--- src/rtl/muldiv_pkg.sv ---
// Shared definitions for the iterative multiply/divide sequencer.
package muldiv_pkg;
  localparam int DEF_WIDTH = 32;

  typedef enum logic [1:0] {
    OP_MULTU = 2'b00,
    OP_MULT  = 2'b01,
    OP_DIVU  = 2'b10,
    OP_DIV   = 2'b11
  } op_e;

  typedef enum logic [2:0] {
    S_IDLE,
    S_PREP,
    S_RUN,
    S_FIX,
    S_DONE
  } state_e;
endpackage

--- src/rtl/muldiv_step.sv ---
// One combinational iteration: LSB-first shift-add (multiply) or restoring
// shift-subtract (divide) on a {high, low} accumulator.
module muldiv_step #(
  parameter int WIDTH = 32
) (
  input  logic               is_div,
  input  logic [2*WIDTH-1:0] acc_i,
  input  logic [WIDTH-1:0]   opnd_i,
  output logic [2*WIDTH-1:0] acc_o
);
  logic [WIDTH:0] sum;
  logic [WIDTH:0] rem_sh;
  logic [WIDTH:0] trial;

  always_comb begin
    sum    = {1'b0, acc_i[2*WIDTH-1:WIDTH]} + (acc_i[0] ? {1'b0, opnd_i} : '0);
    rem_sh = {acc_i[2*WIDTH-1:WIDTH], acc_i[WIDTH-1]};
    trial  = rem_sh - {1'b0, opnd_i};
    if (is_div) begin
      // trial[WIDTH] set means the subtraction went negative: restore
      acc_o = {(trial[WIDTH] ? rem_sh[WIDTH-1:0] : trial[WIDTH-1:0]),
               acc_i[WIDTH-2:0], ~trial[WIDTH]};
    end else begin
      acc_o = {sum, acc_i[WIDTH-1:1]};
    end
  end
endmodule

--- src/rtl/muldiv_sequencer.sv ---
// Multi-cycle MULT/MULTU/DIV/DIVU controller holding HI/LO and requesting
// a pipeline stall while an operation is in flight.
module muldiv_sequencer
  import muldiv_pkg::*;
#(
  parameter int WIDTH = DEF_WIDTH
) (
  input  logic             clock,
  input  logic             reset_n,
  input  logic             start,
  input  logic [1:0]       op,
  input  logic [WIDTH-1:0] operando_1,
  input  logic [WIDTH-1:0] operando_2,
  input  logic             flush,
  output logic             stall_out,
  output logic             busy,
  output logic             done,
  output logic             div_by_zero,
  output logic [WIDTH-1:0] hi_out,
  output logic [WIDTH-1:0] lo_out
);
  localparam int CW = $clog2(WIDTH);

  state_e             state_q, state_d;
  op_e                op_q, op_d;
  logic [WIDTH-1:0]   a_q, a_d, b_q, b_d;
  logic [WIDTH-1:0]   opnd_q, opnd_d;
  logic [2*WIDTH-1:0] acc_q, acc_d;
  logic [CW-1:0]      cnt_q, cnt_d;
  logic               neg_res_q, neg_res_d, neg_rem_q, neg_rem_d;
  logic [WIDTH-1:0]   hi_q, hi_d, lo_q, lo_d;
  logic               dbz_q, dbz_d;

  logic               is_div, is_signed;
  logic               sign_a, sign_b;
  logic [WIDTH-1:0]   a_abs, b_abs;
  logic [2*WIDTH-1:0] acc_step, prod;

  assign is_div    = op_q[1];
  assign is_signed = op_q[0];

  muldiv_step #(.WIDTH(WIDTH)) u_step (
    .is_div (is_div),
    .acc_i  (acc_q),
    .opnd_i (opnd_q),
    .acc_o  (acc_step)
  );

  always_comb begin
    state_d   = state_q;
    op_d      = op_q;
    a_d       = a_q;
    b_d       = b_q;
    opnd_d    = opnd_q;
    acc_d     = acc_q;
    cnt_d     = cnt_q;
    neg_res_d = neg_res_q;
    neg_rem_d = neg_rem_q;
    hi_d      = hi_q;
    lo_d      = lo_q;
    dbz_d     = dbz_q;

    sign_a = is_signed & a_q[WIDTH-1];
    sign_b = is_signed & b_q[WIDTH-1];
    a_abs  = sign_a ? -a_q : a_q;
    b_abs  = sign_b ? -b_q : b_q;
    prod   = neg_res_q ? -acc_q : acc_q;

    unique case (state_q)
      S_IDLE: begin
        if (start && !flush) begin
          op_d    = op_e'(op);
          a_d     = operando_1;
          b_d     = operando_2;
          dbz_d   = 1'b0;
          state_d = S_PREP;
        end
      end
      S_PREP: begin
        neg_res_d = sign_a ^ sign_b;
        neg_rem_d = sign_a;
        cnt_d     = '0;
        if (flush) begin
          state_d = S_IDLE;
        end else if (is_div && b_q == '0) begin
          hi_d    = a_q;
          lo_d    = '1;
          dbz_d   = 1'b1;
          state_d = S_DONE;
        end else begin
          // Multiply: add |op1| per multiplier bit; divide: subtract |op2|
          opnd_d  = is_div ? b_abs : a_abs;
          acc_d   = {{WIDTH{1'b0}}, (is_div ? a_abs : b_abs)};
          state_d = S_RUN;
        end
      end
      S_RUN: begin
        acc_d = acc_step;
        cnt_d = cnt_q + 1'b1;
        if (flush)                           state_d = S_IDLE;
        else if (cnt_q == CW'(WIDTH - 1))    state_d = S_FIX;
      end
      S_FIX: begin
        if (flush) begin
          state_d = S_IDLE;
        end else begin
          if (is_div) begin
            lo_d = neg_res_q ? -acc_q[WIDTH-1:0]       : acc_q[WIDTH-1:0];
            hi_d = neg_rem_q ? -acc_q[2*WIDTH-1:WIDTH] : acc_q[2*WIDTH-1:WIDTH];
          end else begin
            hi_d = prod[2*WIDTH-1:WIDTH];
            lo_d = prod[WIDTH-1:0];
          end
          state_d = S_DONE;
        end
      end
      S_DONE:  state_d = S_IDLE;
      default: state_d = S_IDLE;
    endcase
  end

  always_ff @(posedge clock or negedge reset_n) begin
    if (!reset_n) begin
      state_q   <= S_IDLE;
      op_q      <= OP_MULTU;
      a_q       <= '0;
      b_q       <= '0;
      opnd_q    <= '0;
      acc_q     <= '0;
      cnt_q     <= '0;
      neg_res_q <= 1'b0;
      neg_rem_q <= 1'b0;
      hi_q      <= '0;
      lo_q      <= '0;
      dbz_q     <= 1'b0;
    end else begin
      state_q   <= state_d;
      op_q      <= op_d;
      a_q       <= a_d;
      b_q       <= b_d;
      opnd_q    <= opnd_d;
      acc_q     <= acc_d;
      cnt_q     <= cnt_d;
      neg_res_q <= neg_res_d;
      neg_rem_q <= neg_rem_d;
      hi_q      <= hi_d;
      lo_q      <= lo_d;
      dbz_q     <= dbz_d;
    end
  end

  // Stall is combinational on start so the issuing instruction freezes in place
  assign stall_out   = (start && state_q == S_IDLE && !flush) ||
                       (!flush && (state_q == S_PREP || state_q == S_RUN || state_q == S_FIX));
  assign busy        = (state_q != S_IDLE);
  assign done        = (state_q == S_DONE) && !flush;
  assign div_by_zero = dbz_q;
  assign hi_out      = hi_q;
  assign lo_out      = lo_q;
endmodule

--- config.mk ---
export PLATFORM = ihp-sg13g2
export DESIGN_NAME = muldiv_sequencer
export DESIGN_NICKNAME = d
export VERILOG_FILES = /design/src/rtl/muldiv_pkg.sv /design/src/rtl/muldiv_step.sv /design/src/rtl/muldiv_sequencer.sv
export SDC_FILE = /design/constraint.sdc
export NUM_CORES = 1
export LEC_CHECK = 0
export BUFFER_PORTS_ARGS = -buffer_cell sg13g2_buf_4
export CORE_MARGIN = 20
export CORE_UTILIZATION = 65
export DETAILED_ROUTE_END_ITERATION = 12
export PLACE_DENSITY = 0.93
export SYNTH_ARGS = -nofsm -noshare
export SYNTH_HDL_FRONTEND = slang
export SYNTH_HIERARCHICAL = 1
export SYNTH_SLANG_ARGS = --single-unit
--- constraint.sdc ---
create_clock -name clock -period 6.75 [get_ports clock]
set_input_delay 0.675 -clock clock [delete_from_list [all_inputs] [get_ports clock]]
set_output_delay 0.675 -clock clock [all_outputs]
set_load 0.1 [all_outputs]
--- ihp-sg13g2_excerpts/config.mk ---
# From ihp-sg13g2/config.mk (excerpt)
# A value set with ?= is a default, which the design's own settings replace.
export DONT_USE_CELLS += \
sg13g2_lgcp_1 \
sg13g2_sighold \
sg13g2_slgcp_1 \
sg13g2_dfrbp_2
export MIN_ROUTING_LAYER    ?= Metal2
export MAX_ROUTING_LAYER    ?= Metal5
--- ihp-sg13g2_excerpts/tech.lef ---
# From ihp-sg13g2/lef/sg13g2_tech.lef (excerpt)
LAYER Metal1
  TYPE ROUTING ;
  DIRECTION HORIZONTAL ;
  PITCH 0.42 ;
  WIDTH 0.16 ;
END Metal1
LAYER Metal2
  TYPE ROUTING ;
  DIRECTION VERTICAL ;
  PITCH 0.48 ;
  WIDTH 0.20 ;
END Metal2
LAYER Metal3
  TYPE ROUTING ;
  DIRECTION HORIZONTAL ;
  PITCH 0.42 ;
  WIDTH 0.20 ;
END Metal3
LAYER Metal4
  TYPE ROUTING ;
  DIRECTION VERTICAL ;
  PITCH 0.48 ;
  WIDTH 0.20 ;
END Metal4
LAYER Metal5
  TYPE ROUTING ;
  DIRECTION HORIZONTAL ;
  PITCH 0.42 ;
  WIDTH 0.20 ;
END Metal5
# From ihp-sg13g2/lef/sg13g2_stdcell.lef (excerpt)
SITE CoreSite
  CLASS CORE ;
  SIZE 0.48 BY 3.78 ;
END CoreSite
--- ihp-sg13g2_excerpts/setRC.tcl ---
# From ihp-sg13g2/setRC.tcl (excerpt)
# Resistance in kohm and capacitance in pF, per um of wire. Final timing uses extracted values instead.
set_layer_rc -layer Metal2 -resistance 2.53519E-03 -capacitance 1.69121E-04
set_layer_rc -layer Metal3 -resistance 1.54329E-03 -capacitance 1.82832E-04
set_layer_rc -layer Metal4 -resistance 6.31424E-04 -capacitance 1.66454E-04
set_layer_rc -layer Metal5 -resistance 6.84051E-04 -capacitance 8.57431E-05
set_wire_rc -signal -resistance 2.07259E-03 -capacitance 1.73072E-04
set_wire_rc -clock -resistance 2.48603E-03 -capacitance 1.44812E-04
--- ihp-sg13g2_excerpts/cells.lib ---
/* Parts of the Liberty data used for synthesis and timing (excerpt, values as in the source). It
   holds, for a selection of cell families, the type with the most instances after synthesis of run
   1. Some cells of the worst setup path after layout of run 1 are included. Some of that path's
   arcs have their delay table, in full. The other tables are samples, cut to their first index
   points. Everything else is left out. */
/* ihp-sg13g2/lib/sg13g2_stdcell_typ_1p20V_25C.lib */
library (sg13g2_stdcell_typ_1p20V_25C) {
  delay_model : table_lookup;
  capacitive_load_unit (1,pf);
  leakage_power_unit : "1pW";
  time_unit : "1ns";
  voltage_unit : "1V";
  input_threshold_pct_fall : 50;
  input_threshold_pct_rise : 50;
  nom_temperature : 25;
  nom_voltage : 1.2;
  output_threshold_pct_fall : 50;
  output_threshold_pct_rise : 50;
  slew_lower_threshold_pct_fall : 20;
  slew_lower_threshold_pct_rise : 20;
  slew_upper_threshold_pct_fall : 80;
  slew_upper_threshold_pct_rise : 80;
  operating_conditions (sg13g2_stdcell_typ_1p20V_25C) {
    process : 1;
    temperature : 25;
    voltage : 1.2;
  }
  lu_table_template (TIMING_DELAY_7x7ds1) {
    variable_1 : input_net_transition;
    variable_2 : total_output_net_capacitance;
  }
  power_lut_template (passive_POWER_7x1ds1) {
    variable_1 : input_transition_time;
  }
  cell (sg13g2_a21oi_1) {
    area : 9.072;
    cell_leakage_power : 114.477;
    pin (Y) {
      direction : "output";
      function : "!((A1*A2)+B1)";
      max_capacitance : 0.3;
    }
    pin (A1) {
      direction : "input";
      capacitance : 0.00301392;
    }
    pin (A2) {
      direction : "input";
      capacitance : 0.00304949;
    }
    pin (B1) {
      direction : "input";
      capacitance : 0.00287829;
    }
  }
  cell (sg13g2_dfrbpq_1) {
    area : 48.9888;
    cell_leakage_power : 510.516;
    pin (Q) {
      direction : "output";
      function : "IQ";
      max_capacitance : 0.3;
    }
    pin (CLK) {
      direction : "input";
      capacitance : 0.00276968;
      internal_power () {
        rise_power (passive_POWER_7x1ds1) {
          index_1 ("0.0186, 0.0966, 0.174");
          values ( \
            "0.0110468, 0.0106605, 0.0106869" \
          );
        }
      }
    }
    pin (D) {
      direction : "input";
      capacitance : 0.00141962;
    }
    pin (RESET_B) {
      direction : "input";
      capacitance : 0.00508666;
    }
    ff (IQ,IQN) {
      clear : "RESET_B'";
      clocked_on : "CLK";
      next_state : "D";
    }
  }
  cell (sg13g2_nand2_1) {
    area : 7.2576;
    cell_leakage_power : 81.2456;
    pin (Y) {
      direction : "output";
      function : "!(A*B)";
      max_capacitance : 0.3;
    }
    pin (A) {
      direction : "input";
      capacitance : 0.00288593;
    }
    pin (B) {
      direction : "input";
      capacitance : 0.00297812;
    }
  }
  cell (sg13g2_nor2_1) {
    area : 7.2576;
    cell_leakage_power : 82.9235;
    pin (Y) {
      direction : "output";
      function : "!(A+B)";
      max_capacitance : 0.3;
    }
    pin (A) {
      direction : "input";
      capacitance : 0.00304068;
    }
    pin (B) {
      direction : "input";
      capacitance : 0.00291906;
    }
  }
  cell (sg13g2_nor4_2) {
    area : 21.7728;
    pin (Y) {
      direction : "output";
      function : "!(A+B+C+D)";
      max_capacitance : 0.6;
      timing () {
        related_pin : "C";
        timing_sense : negative_unate;
        timing_type : combinational;
        cell_rise (TIMING_DELAY_7x7ds1) {
          index_1 ("0.0186, 0.0966, 0.174, 0.3294, 0.6408, 1.263, 2.5074");
          index_2 ("0.001, 0.0468, 0.078, 0.1296, 0.216, 0.36, 0.6");
          values ( \
            "0.0914896, 0.366506, 0.550948, 0.855455, 1.36546, 2.2153, 3.6316", \
            "0.115165, 0.392629, 0.577629, 0.883228, 1.39341, 2.24354, 3.6603", \
            "0.13108, 0.416917, 0.602156, 0.908036, 1.41844, 2.26848, 3.6865", \
            "0.153907, 0.466131, 0.653109, 0.959166, 1.47017, 2.32141, 3.73868", \
            "0.184139, 0.555214, 0.753106, 1.06475, 1.57717, 2.42881, 3.84633", \
            "0.230443, 0.693614, 0.92144, 1.25852, 1.78741, 2.64101, 4.05772", \
            "0.308915, 0.898428, 1.17894, 1.57503, 2.16212, 3.05847, 4.48963" \
          );
        }
      }
    }
    pin (A) {
      direction : "input";
      capacitance : 0.00575888;
    }
    pin (B) {
      direction : "input";
      capacitance : 0.00571716;
    }
    pin (C) {
      direction : "input";
      capacitance : 0.00567206;
    }
    pin (D) {
      direction : "input";
      capacitance : 0.00553397;
    }
  }
  cell (sg13g2_o21ai_1) {
    area : 9.072;
    cell_leakage_power : 126.64;
    pin (Y) {
      direction : "output";
      function : "!((A1+A2)*B1)";
      max_capacitance : 0.3;
      timing () {
        related_pin : "A1";
        timing_sense : negative_unate;
        timing_type : combinational;
        cell_rise (TIMING_DELAY_7x7ds1) {
          index_1 ("0.0186, 0.0966, 0.174, 0.3294, 0.6408, 1.263, 2.5074");
          index_2 ("0.001, 0.0234, 0.039, 0.0648, 0.108, 0.18, 0.3");
          values ( \
            "0.0668415, 0.223627, 0.330984, 0.508018, 0.804765, 1.29807, 2.12143", \
            "0.0953483, 0.256032, 0.363672, 0.540956, 0.837477, 1.33134, 2.15476", \
            "0.113884, 0.283765, 0.391799, 0.569293, 0.86581, 1.36012, 2.18272", \
            "0.14018, 0.334521, 0.447091, 0.626565, 0.923634, 1.41808, 2.24234", \
            "0.177062, 0.419033, 0.545726, 0.737104, 1.04045, 1.5361, 2.35958", \
            "0.230108, 0.545586, 0.69841, 0.92049, 1.25197, 1.76604, 2.59242", \
            "0.311662, 0.729801, 0.929623, 1.20332, 1.59581, 2.17108, 3.04503" \
          );
        }
      }
    }
    pin (A1) {
      direction : "input";
      capacitance : 0.00337155;
    }
    pin (A2) {
      direction : "input";
      capacitance : 0.0033406;
    }
    pin (B1) {
      direction : "input";
      capacitance : 0.00320963;
    }
  }
}
# Word level (Yosys, flattened, before mapping)
# Cells that the tools add are included.
# totals
ff_bits	237
in_bits	70
out_inout_bits	68
wordCells	94
# classes
add_sub_neg	8
n_eq_ne	11
mux	35
n_bitwise	6
n_reduce_logical	22
# op_table
operator	n
32-bit 2-to-1 mux	16
64-bit 2-to-1 mux	4
32-bit negator	4
32-bit one-hot mux with 2 select lines	2
64-bit one-hot mux with 2 select lines	1
64-bit negator	1
32-bit by 33-bit adder with 33-bit output	1
33-bit by 32-bit subtractor with 33-bit output	1
32-bit zero test	1
3-bit 2-to-1 mux	6
3-bit one-hot mux with 4 select lines	1
2-bit inequality test (second input constant)	5
5-bit one-hot mux with 2 select lines	1
4-bit AND reduction	2
3-bit by 2-bit equality test with 1-bit output (second input constant)	2
1-bit logical AND	6
3-bit AND reduction	2
2-bit nonzero test	3
5-bit by 1-bit adder with 5-bit output (second input constant)	1
5-bit equality test (second input constant)	1
2-bit AND reduction	2
3-bit by 1-bit equality test with 1-bit output (second input constant)	1
3-bit equality test (second input constant)	1
3-bit zero test	1
other kinds (9)	16

# Longest topological paths before layout
# Gate-level depths: netlist of run 1.
# logic_depth
ltp_word	6
mapped_depth	21
ltp_nobuf	17

# Cells and area by module
# Netlist of run 1, hierarchy kept.
# by_module_without_submodules
mod	n_inst	cells_per_inst	area_per_inst_um2	seq_area_each_um2
muldiv_sequencer	1	1491	24319.9	11610.3
muldiv_step	1	966	9947.7	0.0

# Worst setup path before layout of run 1
# Ideal clock, no wire load.
# synth_path
path_type	input -> output
start	input port flush
end	output port done
arrival_ps	2039
t_required_ps	6075
slack_ps	4036
cell_stages	2
n_path_buf	1
path_cell_list	buf_1 -> nor4_1
# synth_via
elab_chain_len	2
# synth_lines
item	line	text
from (decl)	muldiv_sequencer.sv:14	input logic flush,
1-bit zero test	muldiv_sequencer.sv:156	assign done = (state_q == S_DONE) && !flush;
1-bit logical AND	muldiv_sequencer.sv:156	
to (decl)	muldiv_sequencer.sv:17	output logic done,
# No other way between the ends.

# Worst setup path after layout of run 1
# layout_path
start	register acc_q[31]
end	register acc_q[43]
# layout_via
elab_chain_len	4
# layout_lines
item	line	text
from (decl)	muldiv_sequencer.sv:28	logic [2*WIDTH-1:0] acc_q, acc_d;
from (signal assigned)	muldiv_sequencer.sv:129	acc_q <= '0;
from (signal assigned)	muldiv_sequencer.sv:142	acc_q <= acc_d;
33-bit by 32-bit subtractor with 33-bit output	muldiv_step.sv:18	trial = rem_sh - {1'b0, opnd_i};
32-bit 2-to-1 mux	muldiv_step.sv:21	acc_o = {(trial[WIDTH] ? rem_sh[WIDTH-1:0] : trial[WIDTH-1:0]),
64-bit 2-to-1 mux	muldiv_step.sv:19	if (is_div) begin
via acc_step[43]	muldiv_sequencer.sv:37	logic [2*WIDTH-1:0] acc_step, prod;
64-bit one-hot mux with 2 select lines	muldiv_sequencer.sv:69	unique case (state_q)
# The timed path passes the listed nets, and every way through them passes these cells.
# A chain may end at the register's enable or synchronous reset.

# The excerpt's cells in the synthesized netlist of run 1
# synth_cell_usage
cell_type	n	area_um2
nand2_1	284	2061.2
o21ai_1	263	2385.9
dfrbpq_1	237	11610.3
a21oi_1	179	1623.9
nor2_1	148	1074.1
nor4_2	10	217.7
types not in the excerpt (37)	1336	15294.4
all cells	2457	34267.6

# Cell delays on the worst setup path of the routed design of run 1
# Extracted parasitics: loads include the wires, and delays are computed at the effective capacitance, not at the whole load.
# layout_launch
path_type	register -> register
launch_clock_arrival_ns	0.2983
# layout_arcs
cell_type	pins	edges	wire_delay_in_ns	input_transition_ns	load_cap_pF	cell_delay_ns
dfrbpq_1	CLK -> Q	rise -> fall	0.0000	0.0265	0.0388	0.2470
nand2b_2	A_N -> Y	fall -> fall	0.0004	0.1239	0.0176	0.1694
a221oi_1	B1 -> Y	fall -> rise	0.0003	0.0827	0.0192	0.2823
or3_2	B -> X	rise -> rise	0.0003	0.2953	0.0208	0.2118
o21ai_1	B1 -> Y	rise -> fall	0.0003	0.0617	0.0110	0.0889
a221oi_1	B1 -> Y	fall -> rise	0.0002	0.0905	0.0099	0.2008
o21ai_1	A1 -> Y	rise -> fall	0.0002	0.1906	0.0197	0.1915
a21o_1	A1 -> X	fall -> fall	0.0006	0.1478	0.0077	0.1547
and2_2	A -> X	fall -> fall	0.0001	0.0414	0.0157	0.1014
a221oi_1	A1 -> Y	fall -> rise	0.0002	0.0411	0.0087	0.1845
or3_2	A -> X	rise -> rise	0.0000	0.1804	0.0093	0.1653
a21o_2	A2 -> X	rise -> rise	0.0002	0.0389	0.0130	0.1191
a22oi_1	A1 -> Y	rise -> fall	0.0001	0.0440	0.0073	0.0824
nor4_2	C -> Y	fall -> rise	0.0001	0.0777	0.0290	0.2784
buf_1	A -> X	rise -> rise	0.0000	0.2932	0.0343	0.2252
buf_1	A -> X	rise -> rise	0.0006	0.1465	0.0422	0.2153
buf_1	A -> X	rise -> rise	0.0007	0.1772	0.0326	0.1967
nor3_1	C -> Y	rise -> fall	0.0005	0.1389	0.0065	0.0747
nor4_2	C -> Y	fall -> rise	0.0001	0.0582	0.0038	0.1205
inv_1	A -> Y	rise -> fall	0.0000	0.0972	0.0046	0.0524
o21ai_1	A1 -> Y	fall -> rise	0.0000	0.0343	0.0038	0.0921
# layout_path_end
arrival_ns	3.7577
t_required_ns	6.9081
slack_ns	3.1504

==> results of run 1 <==
==> worst min-delay path: stages (launching register included) <==
cell and delay (ns):
dfrbpq_1 0.17, nand2_1 0.04, o21ai_1 0.04
==> sequential cells by signal, summed over array words and instances (netlist names), 2 cells and up <==
name,count
a_q,32
b_q,32
op_q,2
cnt_q,5
state_q,3
acc_q,64
opnd_q,32
hi_out,32
lo_out,32
==> cell usage after synthesis, drive strengths merged <==
master  instances  share of area
xor2           73          0.031
nand2         287          0.061
nand3          89          0.024
or3            18         0.0069
or4            18         0.0076
or2            32         0.0085
o21ai         263          0.070
dfrbpq        237           0.34
nand4          40          0.013
a221oi         32          0.014
nand3b         18         0.0067
buf           230          0.071
a21oi         179          0.047
a22oi          75          0.024
and2           44          0.012
and3           18         0.0067
nand2b         49          0.013
inv           126          0.020
and4            9         0.0039
a21o           38          0.014
nor3           97          0.027
nor2b          31         0.0082
nor4           52          0.020
mux2          126          0.067
nor2          150          0.032
xnor2         126          0.053
==> path summary, 6_finish.rpt <==
kind,startpoint,endpoint,depth (start not counted)
max,acc_q[31]$_DFFE_PN0P_,acc_q[43]$_DFFE_PN0P_,20
min,opnd_q[13]$_DFFE_PN0P_,opnd_q[13]$_DFFE_PN0P_,2
max reg2reg,acc_q[31]$_DFFE_PN0P_,acc_q[43]$_DFFE_PN0P_,20
min reg2reg,opnd_q[13]$_DFFE_PN0P_,opnd_q[13]$_DFFE_PN0P_,2
max in group asynchronous,reset_n,acc_q[32]$_DFFE_PN0P_,6
min in group asynchronous,reset_n,a_q[12]$_DFFE_PN0P_,2
==> cell usage in the layout, fill, tap and decap left out, drive strengths merged <==
cell type / count
xor2: 73
nor3: 97
nand4: 40
dfrbpq: 237
and4: 9
a21o: 38
nor2: 150
and3: 18
o21ai: 263
nand2: 287
nand3: 89
or2: 32
a221oi: 32
xnor2: 126
mux2: 126
a22oi: 75
and2: 44
buf: 449
a21oi: 179
nor2b: 31
nand2b: 49
nand3b: 18
or3: 18
inv: 126
nor4: 52
or4: 18
==> area by class of cell <==
class / instances / area share
clock buffers: 42 / 0.04503
inverters: 126 / 0.01869
multi-input cells: 1864 / 0.5211
flip-flops and latches: 237 / 0.3098
repair buffers: 407 / 0.1054
==> stage by stage <==
stage | setup WS [ns] | hold WS, ns
after floorplan | 4.036 | 0.2602
after CTS | 3.261 | 0.2890
final | 3.150 | 0.2868
after global placement | 3.514 | 0.2693
after detailed placement | 3.323 | 0.2815
after global routing | 2.901 | 0.2996
==> logic make-up after synthesis <==
logic type	share of synthesized area
buffers and inverters	0.09144
multiplexers	0.06719
XOR/XNOR	0.08429
flip-flops	0.3388
AO/OA/AOI/OAI	0.1685
AND/OR/NAND/NOR	0.2498
==> power by group through the flow <==
stage	Clock, mW	Combinational (mW)	Sequential (mW)
after global routing	1.28	2.92	2.71
final	1.24	2.75	2.69
after detailed placement	0	2.60	2.68
after CTS	1.22	2.66	2.67
after floorplan	0	1.91	2.73
after global placement	0	2.50	2.65
==> per-layer routing <==
layer   share of wire  up-vias  wire [um]
Metal5         0.0051        -        476
Metal4           0.17       93      15380
Metal3           0.40     2192      36800
Metal2           0.43     9697      39880
Metal1              -     9111          -
==> metrics.yaml, run 1 <==
rows: 60
relSlewSlack: 0.7922
drt_iter0_markers: 2702
tightest_slew_ns: 0.5209
die_y_um: 269.6
r2r_slack_ns: 3.15
nets: 2745
cts_buffer_depth: 3
syn_to_final_growth_pct: 9.345
drv_fanout: 0
cts.repair.resized: 0
synth_seq_area_share: 0.3388
taps: 0
finish.utilization: 0.7201
fin_tns_setup_ns: 0
place_congestion: 0.5855
h-tree-depth: 3
cp.required_ns: 6.91
busiest_layer: "Metal2"
first_global_vias: 19210
start_kind: "flop"
synth_warnings: 4
crit_arrival_ns: 3.76
num-fill-cells: 2103
p_per_area_mw_per_mm2: 178.2
gr-usage-metal3: 0.2278
vias: 21090
cts-root-buf: "buf_8"
grt_max_degree: 9
regArea_mm2: 0.01161
grt_antenna_before_repair: 0
core_area_mm2: 0.05204
hold_viol: 0
clk_latency_ns: 0.30
synth_area_per_cell_um2: 13.95
place_hpwl_um: 68680
fmax_mhz: 277.8
drive_gt1_frac: 0.08483
grt_usage: 0.1628
syn_nets: 2527
drv_cap: 0
dr.pass1.iters: 6
vias_per_cell: 7.882
io_buffers: 137
cp_slowest_cell: "a221oi_1"
cp_num_buf_inv: 4
period_share: 0.5333
finalCriticalPeriod_ns: 3.600
detail-route-antenna-nets: 0
grt_setup_unrepaired: "no"
path_clk_slew_ns: 0.03
min_path_type: "flop to flop"
use_metal4: 0.04351
cp-end-kind: "flop"
mappedNetlistArea_mm2: 0.03427
p_int_mw: 4.164
multi_input_area_mm2: 0.01953
seqPwrFrac: 0.403
drc_errors: 0
cts_sinks: 237
wire_per_inst_um: 34.58
p_sw_frac: 0.3763
status: "finished clean"
io_pins: 138
comb_power_share: 0.412
cp_cell_sequence: "nand2b_2, a221oi_1, or3_2, o21ai_1, a221oi_1, o21ai_1, a21o_1, and2_2, a221oi_1, or3_2, a21o_2, a22oi_1, nor4_2, buf_1, buf_1, buf_1, nor3_1, nor4_2, inv_1, o21ai_1"
finalClockSkew_ns: 0.01682
tritoncts: "done"
grt_first_pass_wirelength_um: 140400
p_leak_nw: 1215
die_x_um: 269.6
cts_setup_buffers: 0
antenna_cells: 0
die-area_mm2: 0.07269
ys_types: 43
p_switching_mw: 2.513
critPathMaxFanout: 8
synthCells: 2457
pwr-share-clk: 0.185
placed_cells: 2634
start_util: 0.6586
total_power_mw: 6.679
path_delay_family: "compound AO/OA/AOI/OAI gates"
cp_slowest_stage_delay_ns: 0.28
critPathKind: "flop to flop"
placed_area_mm2: 0.03579
ctsHoldBuffers: 0
ir_drop_mv: 4.384
stdcell_count: 2676
finalSetupViolations: 0
slew_viol_final: 0
yosys_register_bits: 237
wirelength_um: 92540
final_area_mm2: 0.03747
grtUsagemetal2: 0.4036
overflow: 0
numCtsBuffers: 39
(Power assumes the default switching activity.)
==> run 2: changes to the inputs <==
--- a/config.mk
+++ b/config.mk
@@ -5,11 +5,12 @@
 export SDC_FILE = /design/constraint.sdc
 export NUM_CORES = 1
 export LEC_CHECK = 0
+export ABC_AREA = 1
 export BUFFER_PORTS_ARGS = -buffer_cell sg13g2_buf_4
 export CORE_MARGIN = 20
-export CORE_UTILIZATION = 65
+export CORE_UTILIZATION = 62
 export DETAILED_ROUTE_END_ITERATION = 12
-export PLACE_DENSITY = 0.93
+export PLACE_DENSITY = 0.9
 export SYNTH_ARGS = -nofsm -noshare
 export SYNTH_HDL_FRONTEND = slang
 export SYNTH_HIERARCHICAL = 1
==> constraint.sdc (replaced) <==
create_clock -name clock -period 3.7 [get_ports clock]
set_input_delay 0.37 -clock clock [delete_from_list [all_inputs] [get_ports clock]]
set_output_delay 0.37 -clock clock [all_outputs]
set_load 0.1 [all_outputs]
==> metrics.yaml, run 2 <==
synth_warnings: 4  # unchanged
fin_tns_setup_ns: -2.690  # -2.690 ns
grt_usage: 0.1437  # -0.01902
die_x_um: 266.2  # -1.3%
synthSimpleGateAreaFrac: 0.2824  # +0.03260
path_common_cell: "nand2_2"
min_path_type: "input port to flop"
r2r_cells: 43  # +110%
antenna_cells: 0  # unchanged
cts_buffer_depth: 3  # unchanged
syn_nets: 2548  # +0.83%
io_pins: 138  # unchanged
cp.required_ns: 3.87  # -3.04 ns
drv_cap: 0  # unchanged
place_congestion: 0.5752  # -1.8%
slew_viol_final: 0  # unchanged
fin_ws_ns: -0.1512  # -3.302 ns
overflow: 0  # unchanged
cp_slowest_cell: "dfrbpq_2"
wire_per_inst_um: 29.24  # -15%
yosys.area.top_type_share: 0.3661  # +0.02729
yosys_register_bits: 237  # unchanged
hold_viol: 0  # unchanged
synthCells: 2478  # +0.85%
muxShareOfSynthArea: 0.02803  # -0.03916
grt_antenna_before_repair: 0  # unchanged
cp-end-kind: "flop"
cts-root-buf: "buf_8"
vias_per_cell: 6.905  # -12%
ys_types: 34  # -21%
crit_arrival_ns: 4.02  # +0.26 ns
top_register: "acc_q"
synthTopCellsByCount: "nand2_1 (434), a21oi_1 (283), o21ai_1 (280)"
die-area_mm2: 0.07084  # -2.5%
synth.area.top_cells: "dfrbpq_1 (37%), nand2_1 (9.9%), a21oi_1 (8.1%)"
ir_drop_mv: 11.02  # +150%
synthFlopType: "dfrbpq_1"
relSlewSlack: 0.8627  # +0.07043
numCtsBuffers: 39  # unchanged
grt_max_degree: 9  # unchanged
die_y_um: 266.2  # -1.3%
violations: "negative setup slack"
critPathKind: "flop to flop"
critPathMaxFanout: 8  # unchanged
whs_path_depth: 3  # +1
p_leak_nw: 1151  # -5.3%
period_share: 1.041  # +0.5076
total_power_mw: 17.01  # +150%
drt_iter0_markers: 2067  # -24%
first_global_vias: 17150  # -11%
p_per_area_mw_per_mm2: 468.2  # +160%
synth_seq_area_share: 0.3661  # +0.02729
synth_area_per_cell_um2: 12.80  # -8.2%
holdWs_ns: 0.2526  # -0.03427 ns
h-tree-depth: 3  # unchanged
clk_latency_ns: 0.30  # about the same
synth_most_common_cell: "nand2_1"
finalCriticalPeriod_ns: 3.851  # +0.2516 ns
layout_commonest_cell: "nand2_1"
detail-route-antenna-nets: 0  # unchanged
core_area_mm2: 0.05031  # -3.3%
start_util: 0.6303  # -0.02825
place_hpwl_um: 63000  # -8.3%
drv_fanout: 0  # unchanged
drc_errors: 0  # unchanged
synth_compound_area_frac: 0.1748  # +0.006301
mappedNetlistArea_mm2: 0.03171  # -7.5%
stdcell_count: 2849  # +6.5%
synth_comb_area_leader: "simple AND/OR/NAND/NOR gates"
syn_to_final_growth_pct: 14.56
grt_setup_unrepaired: "yes"
pre_cts_slack_ns: 0.1196  # -3.204 ns
finalClockSkew_ns: 0.01374  # -0.003079 ns
start_kind: "flop"
largest_reg_flops: 64  # unchanged
taps: 0  # unchanged
fmax_mhz: 259.7  # -6.5%
vias: 19670  # -6.7%
dr.pass1.iters: 5  # -1
path_clk_slew_ns: 0.02  # about the same
placed_cells: 2712  # +3.0%
io_buffers: 137  # unchanged
rows: 59  # -1.7%
layout_common_cells: "nand2_1 (410), buf_1 (304), a21oi_1 (280), o21ai_1 (280), inv_1 (260)"
cts_sinks: 237  # unchanged
finalSetupViolations: 33  # +33
tightest_slew_ns: 0.3443  # -0.1766 ns
synth-xor-area-share: 0.04897  # -0.03532
grt_first_pass_wirelength_um: 119400  # -15%
nets: 2918  # +6.3%
cp_slowest_stage_delay_ns: 0.22  # -0.06 ns
yosys.area.top_type: "dfrbpq_1"
drive_gt1_frac: 0.1179  # +0.03311
wirelength_um: 83300  # -10%
tritoncts: "done"
status: "finished with violations"
run 2: cell count changes after synthesis, moves of 65 or more:
cell,before,now
mux2_1,117,49
nand2_1,284,434
nand2_2,3,68
inv_1,120,261
nor2_1,148,231
buf_1,143,62
a21oi_1,179,283
run 2: final timing paths:
kind                                         from  slack [ns]                     end
max reg2reg                 acc_q[31]$_DFFE_PN0P_       -0.15    acc_q[0]$_DFFE_PN0P_
max in group asynchronous                 reset_n        2.30   acc_q[40]$_DFFE_PN0P_
min in group asynchronous                 reset_n        0.30   acc_q[17]$_DFFE_PN0P_
max                         acc_q[31]$_DFFE_PN0P_       -0.15    acc_q[0]$_DFFE_PN0P_
min reg2reg                lo_out[23]$_DFFE_PN0P_        0.29  lo_out[23]$_DFFE_PN0P_
min                                operando_2[19]        0.25     b_q[19]$_DFFE_PN0P_
run 2: layout make-up:
| type | instances | area [um^2] |
|---|---|---|
| multi-input cells | 1840 | 17060 |
| clock buffers | 42 | 1687 |
| inverters | 278 | 1582 |
| flip-flops and latches | 237 | 11620 |
| fillers | 2201 | 13980 |
| repair buffers | 452 | 4382 |
run 2: power breakdown:
part,switching [mW],total [mW],internal [mW]
logic,5.89,8.87,2.98
clock network,0.800,2.25,1.45
registers,0.847,5.89,5.04
total,7.53,17.0,9.48
run 2: worst max-delay path: cells and delay by family (launching register included):
kind	cells	cell delay [ns]
simple gates	36	2.97
compound gates	4	0.30
flops	1	0.22
buf+inv	3	0.22
run 2: what timing repair did:
item	CTS	global route
setup buffers	0	99
resized for setup	0	51
endpoints found under the setup margin	0	33
hold buffers	0	0
run 2: routing by layer:
layer	track usage	wire (um)	up-vias
Metal1	-	-	9056
Metal2	0.3566	36920	8910
Metal3	0.2153	34170	1659
Metal4	0.01976	11900	48
Metal5	0	313	-
run 2: cells by family after synthesis:
kind of cell	count (synthesis)
AO/OA/AOI/OAI	601
XOR/XNOR	107
buffers and inverters	401
flip-flops	237
multiplexers	49
AND/OR/NAND/NOR	1083
run 2: stage by stage:
stage | utilization | area, um^2
floorplan | - | 31710
detailed placement | 0.6704 | 33730
global placement | 0.6704 | 33730
global route | 0.7221 | 36330
finish | 0.7221 | 36330
CTS | 0.7040 | 35420
==> run 3: changes to the inputs <==
--- a/config.mk
+++ b/config.mk
@@ -13,5 +13,4 @@
 export PLACE_DENSITY = 0.9
 export SYNTH_ARGS = -nofsm -noshare
 export SYNTH_HDL_FRONTEND = slang
-export SYNTH_HIERARCHICAL = 1
 export SYNTH_SLANG_ARGS = --single-unit
==> metrics.yaml, run 3 <==
mappedNetlistArea_mm2: 0.03093  # -2.5%
fin_tns_setup_ns: -50.86  # -48.17 ns
dr.max_layer_used: "Metal5"
path_delay_family: "simple AND/OR/NAND/NOR gates"
stdcell_count: 2917  # +2.4%
cp.required_ns: 3.88  # about the same
slew_viol_final: 0  # unchanged
die-area_mm2: 0.06936  # -2.1%
layout_commonest_cell: "nand2_1"
finalCriticalPeriod_ns: 4.168  # +0.3168 ns
hold_viol: 0  # unchanged
dr.pass1.iters: 6  # +1
cp_slowest_stage_delay_ns: 0.22  # about the same
tritoncts: "done"
status: "finished with violations"
cp_num_buf_inv: 5  # +2
detail-route-antenna-nets: 0  # unchanged
drive_gt1_frac: 0.1608  # +0.04285
syn_to_final_growth_pct: 24.88
wl_metal2_um: 41610  # +13%
rows: 58  # -1.7%
synth_area_per_cell_um2: 12.42  # -3.0%
min_path_type: "input port to flop"
io_buffers: 137  # unchanged
cts_buffer_depth: 3  # unchanged
finalSetupViolations: 162  # +390%
drv_fanout: 0  # unchanged
crit_path_end: "hi_out[29]$_DFFE_PN0P_"
regToRegStartpoint: "acc_q[1]$_DFFE_PN0P_"
relSlewSlack: 0.7942  # -0.06847
ir_drop_mv: 15.63  # +42%
route.metal3.wl_um: 37040  # +8.4%
synth_warnings: 1  # -3
finish.utilization: 0.7894  # +0.06725
drv_cap: 0  # unchanged
yosys_register_bits: 237  # unchanged
p_leak_nw: 1045  # -9.2%
h-tree-depth: 3  # unchanged
synthTopCellsByCount: "nand2_1 (445), o21ai_1 (306), inv_1 (278)"
first_global_vias: 18110  # +5.6%
grt_max_degree: 9  # unchanged
yosys.area.top_type: "dfrbpq_1"
placed_cells: 2672  # -1.5%
critPathKind: "flop to flop"
synthFlopType: "dfrbpq_1"
grt_first_pass_wirelength_um: 129300  # +8.3%
min-delay-start: "operando_2[29]"
cts-root-buf: "buf_8"
r2r_slack_ns: -0.47  # -0.32 ns
synth.area.top_cells: "dfrbpq_1 (38%), nand2_1 (10%), o21ai_1 (9.0%)"
yosys.area.top_type_share: 0.3754  # +0.009268
vias: 22460  # +14%
holdWs_ns: 0.2408  # -0.01177 ns
largest_reg_flops: 64  # unchanged
critPathMaxFanout: 4  # -4
place_hpwl_um: 61610  # -2.2%
place_congestion: 0.5794  # +0.73%
synth_most_common_cell: "nand2_1"
clk_latency_ns: 0.32  # +0.02 ns
start_util: 0.6321  # +0.001782
path_common_cell: "nor2_2"
cp_slowest_cell: "dfrbpq_2"
numCtsBuffers: 39  # unchanged
crit_arrival_ns: 4.35  # +0.33 ns
nets: 2986  # +2.3%
layout_common_cells: "nand2_1 (378), buf_1 (349), o21ai_1 (306)"
die_x_um: 263.4  # -1.1%
wl_metal4_um: 25360  # +110%
fmax_mhz: 239.9  # -7.6%
fin_ws_ns: -0.4679  # -0.3168 ns
r2r_cells: 39  # -9.3%
drt_iter0_markers: 3340  # +62%
cts_sinks: 237  # unchanged
synth_seq_area_share: 0.3754  # +0.009268
synthCells: 2491  # +0.52%
drc_errors: 0  # unchanged
tightest_slew_ns: 0.5160  # +0.1717 ns
overflow: 0  # unchanged
antenna_cells: 0  # unchanged
vias_per_cell: 7.700  # +12%
core_area_mm2: 0.04893  # -2.7%
path_clk_slew_ns: 0.03  # about the same
grt_setup_unrepaired: "yes"
wirelength_um: 105400  # +27%
taps: 0  # unchanged
grt_antenna_before_repair: 0  # unchanged
die_y_um: 263.4  # -1.1%
grt_usage: 0.1590  # +0.01528
period_share: 1.126  # +0.08561
cp_num_cells: 39  # -9.3%
wire_per_inst_um: 36.15  # +24%
io_pins: 138  # unchanged
start_kind: "flop"
finalClockSkew_ns: 0.01937  # +0.005633 ns
violations: "negative setup slack"
ys_types: 31  # -8.8%
cp-end-kind: "flop"
top_register: "acc_q"
crit_start: "acc_q[1]$_DFFE_PN0P_"
p_per_area_mw_per_mm2: 483.4  # +3.2%
reg2reg_to: "hi_out[29]$_DFFE_PN0P_"
syn_nets: 2561  # +0.51%
-- run 3: logic make-up (layout without fill, tap and decap cells) --
logic type / after synthesis / in the layout / synth area share
flip-flops: 237 / 237 / 0.3754
multiplexers: 27 / 27 / 0.01584
buffers and inverters: 482 / 908 / 0.1070
AND/OR/NAND/NOR: 983 / 983 / 0.2511
XOR/XNOR: 118 / 118 / 0.05538
AO/OA/AOI/OAI: 644 / 644 / 0.1953
-- run 3: metrics by stage --
stage,area [um^2],total power [mW],setup WS (ns)
6_report,38630,18.67,-0.4679
5_1_grt,38630,19.23,-0.5848
4_1_cts,35850,16.45,-0.009367
3_5_place_dp,33010,14.04,-0.1747
3_3_place_gp,33010,13.74,0.05694
2_1_floorplan,30930,11.73,0.3398
-- run 3: worst reg2reg max path: cells and delay by family, from the launching register on --
| family | cells | stage delay [ns] |
|---|---|---|
| simple gates | 28 | 2.84 |
| compound gates | 5 | 0.45 |
| buf+inv | 5 | 0.39 |
| flops | 1 | 0.22 |
| xor+xnor | 1 | 0.16 |
-- run 3: final cells by class --
cell class | instances | area (um^2)
Timing Repair Buffer | 581 | 7116
Inverter | 285 | 1600
Fill cell | 1618 | 10310
Clock buffer | 42 | 1687
Multi-Input combinational cell | 1772 | 16600
Sequential cell | 237 | 11620
-- run 3: worst min path at each step --
stage                                       end  slack, ns  cells after the start
after detailed placement  neg_rem_q$_DFFE_PN0P_       0.29                      2
after global routing         b_q[9]$_DFFE_PN0P_       0.22                      2
after global placement    neg_rem_q$_DFFE_PN0P_       0.28                      2
after floorplan           neg_rem_q$_DFFE_PN0P_       0.27                      2
final                       b_q[29]$_DFFE_PN0P_       0.24                      3
after CTS                   a_q[31]$_DFFE_PN0P_       0.24                      3
-- run 3: power breakdown --
group / internal (mW) / switching (mW) / total (mW)
registers: 5.11 / 0.939 / 6.05
clock network: 1.45 / 0.876 / 2.33
logic: 3.44 / 6.85 / 10.3
-- run 3: repair_timing --
item / CTS / global route
endpoints found under the hold margin: 0 / 0
setup endpoints to repair: 151 / 163
setup buffers: 148 / 109
pin swaps: 10 / 73
gates resized for setup: 23 / 330
hold buffers: 0 / 0
-- run 3: layer usage --
layer   vias up  track usage
Metal5        -     0.002142
Metal3     3102       0.2151
Metal4      246      0.04816
Metal1     9134            -
Metal2     9980       0.3958
